===== src/rtl/xc_malu_long_ctrl.sv =====
// Sequencer for the multi-precision ALU long-arithmetic datapath
// (madd/msub/macc/mmul). Owns the accumulator, carry and step counter and
// decodes the one-hot fsm_* step flags that steer the shared packed adder.
// Optional feature macro: XC_MALU_MUL_EARLY_EXIT_EN lets the multiply loop
// leave as soon as the remaining multiplier bits are all zero.
module xc_malu_long_ctrl #(
  parameter int unsigned MUL_STEPS = 32
) (
  input  logic        g_clk,
  input  logic        g_reset,
  input  logic        valid,
  input  logic        flush,
  input  logic        uop_madd,
  input  logic        uop_msub,
  input  logic        uop_macc,
  input  logic        uop_mmul,
  input  logic [63:0] dp_n_acc,
  input  logic        dp_n_carry,
  input  logic        dp_ready,
  input  logic [63:0] mul_n_acc,
  input  logic        mul_rem_zero,
  output logic        fsm_init,
  output logic        fsm_msub_1,
  output logic        fsm_macc_1,
  output logic        fsm_mmul_1,
  output logic        fsm_mmul_2,
  output logic        fsm_done,
  output logic [63:0] acc,
  output logic        carry,
  output logic [5:0]  count,
  output logic        ready
);

  localparam int unsigned CW = 6;
  localparam logic [CW-1:0] CNT_LAST = CW'(MUL_STEPS - 1);
  localparam logic [CW-1:0] CNT_SAT  = CW'(MUL_STEPS);

  typedef enum logic [2:0] {
    S_IDLE,
    S_MSUB_1,
    S_MACC_1,
    S_MMUL_1,
    S_MMUL_2,
    S_MMUL_3,
    S_DONE
  } state_t;

  state_t        state, n_state;
  logic [63:0]   n_acc;
  logic          n_carry;
  logic [CW-1:0] n_count;
  logic          abort;
  logic          any_uop;
  logic          mul_exit;

  assign abort   = flush | ~valid;
  assign any_uop = uop_madd | uop_msub | uop_macc | uop_mmul;

`ifdef XC_MALU_MUL_EARLY_EXIT_EN
  assign mul_exit = (count >= CNT_LAST) | mul_rem_zero;
`else
  logic unused_rem_zero;
  assign unused_rem_zero = mul_rem_zero;
  assign mul_exit        = (count >= CNT_LAST);
`endif

  // Step flags decode straight from the state register.
  assign fsm_init   = (state == S_IDLE) & valid;
  assign fsm_msub_1 = (state == S_MSUB_1);
  assign fsm_macc_1 = (state == S_MACC_1);
  assign fsm_mmul_1 = (state == S_MMUL_1);
  assign fsm_mmul_2 = (state == S_MMUL_2);
  assign fsm_done   = (state == S_DONE);

  // State and datapath register updates.
  always_ff @(posedge g_clk or posedge g_reset) begin
    if (g_reset) begin
      state <= S_IDLE;
      acc   <= '0;
      carry <= 1'b0;
      count <= '0;
    end else begin
      state <= n_state;
      acc   <= n_acc;
      carry <= n_carry;
      count <= n_count;
    end
  end

  // Next-state, register-load and ready decode.
  always_comb begin
    n_state = state;
    n_acc   = acc;
    n_carry = carry;
    n_count = count;
    ready   = 1'b0;
    case (state)
      S_IDLE: begin
        if (valid && !flush && any_uop) begin
          n_acc   = dp_n_acc;
          n_carry = dp_n_carry;
          n_count = '0;
          if (uop_madd) begin
            ready = dp_ready;
          end else if (uop_msub) begin
            n_state = S_MSUB_1;
          end else if (uop_macc) begin
            n_state = S_MACC_1;
          end else begin
            n_acc   = '0;
            n_state = S_MMUL_1;
          end
        end
      end
      S_MSUB_1, S_MACC_1: begin
        if (abort) begin
          n_state = S_IDLE;
        end else begin
          n_acc   = dp_n_acc;
          n_carry = dp_n_carry;
          n_state = S_DONE;
        end
      end
      S_MMUL_1: begin
        if (abort) begin
          n_state = S_IDLE;
        end else begin
          n_acc = mul_n_acc;
          if (count < CNT_SAT) begin
            n_count = count + CW'(1);
          end
          if (mul_exit) begin
            n_state = S_MMUL_2;
          end
        end
      end
      S_MMUL_2: begin
        if (abort) begin
          n_state = S_IDLE;
        end else begin
          n_acc   = dp_n_acc;
          n_carry = dp_n_carry;
          n_state = S_MMUL_3;
        end
      end
      S_MMUL_3: begin
        if (abort) begin
          n_state = S_IDLE;
        end else begin
          n_acc   = dp_n_acc;
          n_state = S_DONE;
        end
      end
      S_DONE: begin
        ready   = ~abort;
        n_state = S_IDLE;
      end
      default: begin
        n_state = S_IDLE;
      end
    endcase
  end

endmodule


===== config.mk =====
export PLATFORM = asap7
export DESIGN_NAME = xc_malu_long_ctrl
export DESIGN_NICKNAME = d
export VERILOG_FILES = /design/src/rtl/xc_malu_long_ctrl.sv
export SDC_FILE = /design/constraint.sdc
export NUM_CORES = 1
export LEC_CHECK = 0
export BUFFER_PORTS_ARGS = -buffer_cell BUFx2_ASAP7_75t_R
export CAP_MARGIN = 15
export CORE_UTILIZATION = 53
export CORNER = TC
export CTS_BUF_LIST = BUFx4_ASAP7_75t_R BUFx8_ASAP7_75t_R
export DETAILED_ROUTE_END_ITERATION = 7
export PLACE_DENSITY = 0.89
export SLEW_MARGIN = 30
export SYNTH_ARGS = -nofsm -noshare
export SYNTH_HDL_FRONTEND = slang
export SYNTH_SLANG_ARGS = --single-unit

===== constraint.sdc =====
# times in ps, capacitances in fF
create_clock -name g_clk -period 540 [get_ports g_clk]
set_input_delay 27 -clock g_clk [delete_from_list [all_inputs] [get_ports g_clk]]
set_output_delay 27 -clock g_clk [all_outputs]
set_load 5 [all_outputs]

==> flow_summary.yaml <==
power:
  p_leak_nw: 57.7
  p_sw_share_pct: 42.0
  clock_power_share_pct: 10.9
  intPower_mw: 0.567
  p_comb_share_pct: 57.9
  power_density_mw_per_mm2: 12000
  ir_worst_vdd_uv: 4920
  seqPwrFrac_pct: 31.2
  p_sw_mw: 0.410
clock_network:
  clock_sinks: 74
  cts_tree: "done"
  cts_resized: 0
  cts_buffer_depth: 2
  insertion_delay_ps: 64
  clk_transition_reported_paths_ps: 23
  h-tree-depth: 3
  clockRootBuffer: "BUFx4"
  cts_buffers: 9
sta:
  finalHoldViolations: 0
  slew_viol_final: 0
  min_period_ps: 401
  setup_ws_ps: 139
  setup_viol: 0
  fmax_mhz: 2490
  rsz0062_at_grt: "no"
  tightest_slew_ps: 238
  fin_skew_ps: 4.67
  setup_tns_ps: 0
  post-route-period-util_pct: 74.2
  maxSlewHeadroom_pct: 25.5
placed_design:
  post-dp-hpwl_um: 1090
  gp_congestion: 0.589
  numPortBuffers: 215
  dpl_cell_area_um2: 74.9
  place_ws_ps: 172
worst_setup_path:
  worstSetupPathType: "reg2reg"
  end_kind: "flop"
  worstPathArrival_ps: 448
  rrSetupSlack_ps: 139
  start_kind: "flop"
  crit_path_max_fanout: 69
  worstPathRequired_ps: 587
synth:
  yosysWarnings: 1
  ys_top_cells_by_count: "INVx1 (80), DFFASRHQNx1 (74), OA21x2 (68)"
  synth_cell_types: 27
  synth_area_leaders: "DFFASRHQNx1 (50%), AO221x1 (17%), OA21x2 (12%)"
  synth-seq-cells: 74
  synthCells: 374
  async_flop_share_pct: 100
  synth.most_common_cell: "INVx1"
  yosysTopAreaCellShare_pct: 49.9
  synth_ff_type: "DFFASRHQNx1"
  syn_avg_cell_area_um2: 0.150
  synth_area_um2: 56.2
  seq_area_frac_synth_pct: 49.9
  yosysTopAreaCell: "DFFASRHQNx1"
route:
  vias: 5299
  drt_pre_antenna_iters: 5
  drt_iter0_markers: 245
  drt-m2-wl_um: 480
  wl_um: 1570
  vias_per_cell: 6.78
  dr_wl_m3_um: 714
  drc: 0
  ant_nets: 0
  routedWlPerCell_um: 2.01
  m4_length_um: 270
floorplanning:
  fp.dieW_um: 12.3
  ios: 217
  fp.dieArea_um2: 151
  die_y_um: 12.3
  initial_core_util_pct: 54.9
  core_area_um2: 102
  fp-row-count: 37
job:
  max_cap_violations: 0
finish:
  nNetsFinal: 841
  fillers: 492
  seqCellArea_um2: 28.1
  antennaDiodeCount: 0
  multi_input_area_um2: 22.0
  area_growth_pct: 44.8
  fin_area_um2: 81.4
  drive_above_1_share_pct: 53.0
worst_hold_path:
  holdCritPathClass: "in2reg"
global_routing:
  first_global_vias: 4796
  grt_pass1_wl_um: 2250
  grt_max_degree: 70
  grt_overflow: 0
  grt_usage_pct: 11.5
outcome:
  outcome: "finished clean"
-- timing repair --
| item | 4_1_cts | 5_1_grt |
|---|---|---|
| setup buffers | 0 | 0 |
| endpoints found under the hold margin | 40 | 36 |
| hold buffers | 11 | 39 |
-- sequential cells by signal, summed over array words and instances, names as in the netlist --
name / cells
carry: 1
acc: 64
state: 3
count: 6
-- cell type report --
cell class | instances | share of cell area, %
clock buffers | 12 | 1.77
inverters | 81 | 4.39
multi-input cells | 190 | 27.0
well taps | 74 | 2.65
repair buffers | 272 | 25.4
tie cells | 74 | 3.97
flip-flops and latches | 74 | 34.4
clock inverters | 4 | 0.358
-- critical path: stages (launching register included) --
cell,delay [ps]
DFFASRHQNx1,89
INVx1,31
OR3x2,48
INVx2,78
AO221x1,59
BUFx2,19
OA21x2,20
-- through the flow --
stage                     utilization, %  instances  power, mW  hold slack, ps
after detailed placement            73.1        710      0.850            55.2
after global placement              73.1        710      0.842            54.5
final                               79.4        781      0.978            2.25
after floorplan                        -        447      0.733            37.7
after CTS                           75.5        737      0.956          0.0677
after global routing                79.4        781       1.01          -0.199
-- power groups by stage --
stage	sequential, mW	combinational [mW]	clock (mW)
finish	0.305	0.566	0.107
global route	0.308	0.586	0.113
CTS	0.305	0.544	0.107
detailed placement	0.310	0.540	0
global placement	0.308	0.535	0
floorplan	0.303	0.429	0
-- routing by layer --
layer,up-vias,global-route usage (%),share of wire [%]
M1,1909,-,-
M2,2674,26.1,31
M3,602,20.9,46
M4,114,5.13,17
M5,0,5.47,6.6
M6,0,0,0
M7,-,0,0
-- logic make-up after synthesis --
| logic type | Yosys count | synth area share [%] |
|---|---|---|
| DFF | 74 | 49.9 |
| AOI/OAI and AO/OA | 151 | 32.4 |
| buffers and inverters | 109 | 11.0 |
| other | 1 | 0.0778 |
| and+or+nand+nor | 39 | 6.66 |
-- cell usage in the layout (no fill, tap or decap) --
| cell type | netlist | layout |
|---|---|---|
| OA21x2 | 68 | 68 |
| INVx1 | 80 | 79 |
| OAI21x1 | 2 | 2 |
| OAI22x1 | 1 | 1 |
| OR2x2 | 2 | 2 |
| BUFx3 | 2 | 1 |
| BUFx6f | 7 | 2 |
| OR3x2 | 1 | 1 |
| AO21x2 | 0 | 1 |
| NOR2x1 | 2 | 2 |
| AND3x2 | 2 | 2 |
| DFFASRHQNx1 | 74 | 74 |
| AO32x1 | 3 | 3 |
| INVx2 | 1 | 3 |
| BUFx4 | 0 | 9 |
| INVx4 | 0 | 1 |
| BUFx8 | 0 | 3 |
| AND4x2 | 1 | 1 |
| BUFx12 | 0 | 1 |
| AND3x1 | 6 | 6 |
| OA211x2 | 1 | 1 |
| BUFx12f | 0 | 3 |
| OR3x1 | 5 | 5 |
| TIEHIx1 | 1 | 74 |
| INVx3 | 0 | 2 |
| AO21x1 | 11 | 10 |
| OR4x1 | 4 | 4 |
| AOI21x1 | 1 | 1 |
| BUFx2 | 18 | 265 |
| NAND3x2 | 1 | 1 |
| AND2x2 | 8 | 8 |
| AO221x1 | 64 | 64 |
| NAND2x1 | 7 | 7 |
-- final timing paths --
check / endpoint / cells after the start / startpoint
max: acc[30] / 6 / state[2]
min: acc[46] / 3 / dp_n_acc[46]
max reg2reg: acc[30] / 6 / state[2]
min reg2reg: count[5] / 1 / count[5]
max in group asynchronous: acc[37] / 4 / g_reset
min in group asynchronous: acc[3] / 3 / g_reset
Note: power is estimated with default switching activity, not from simulation.
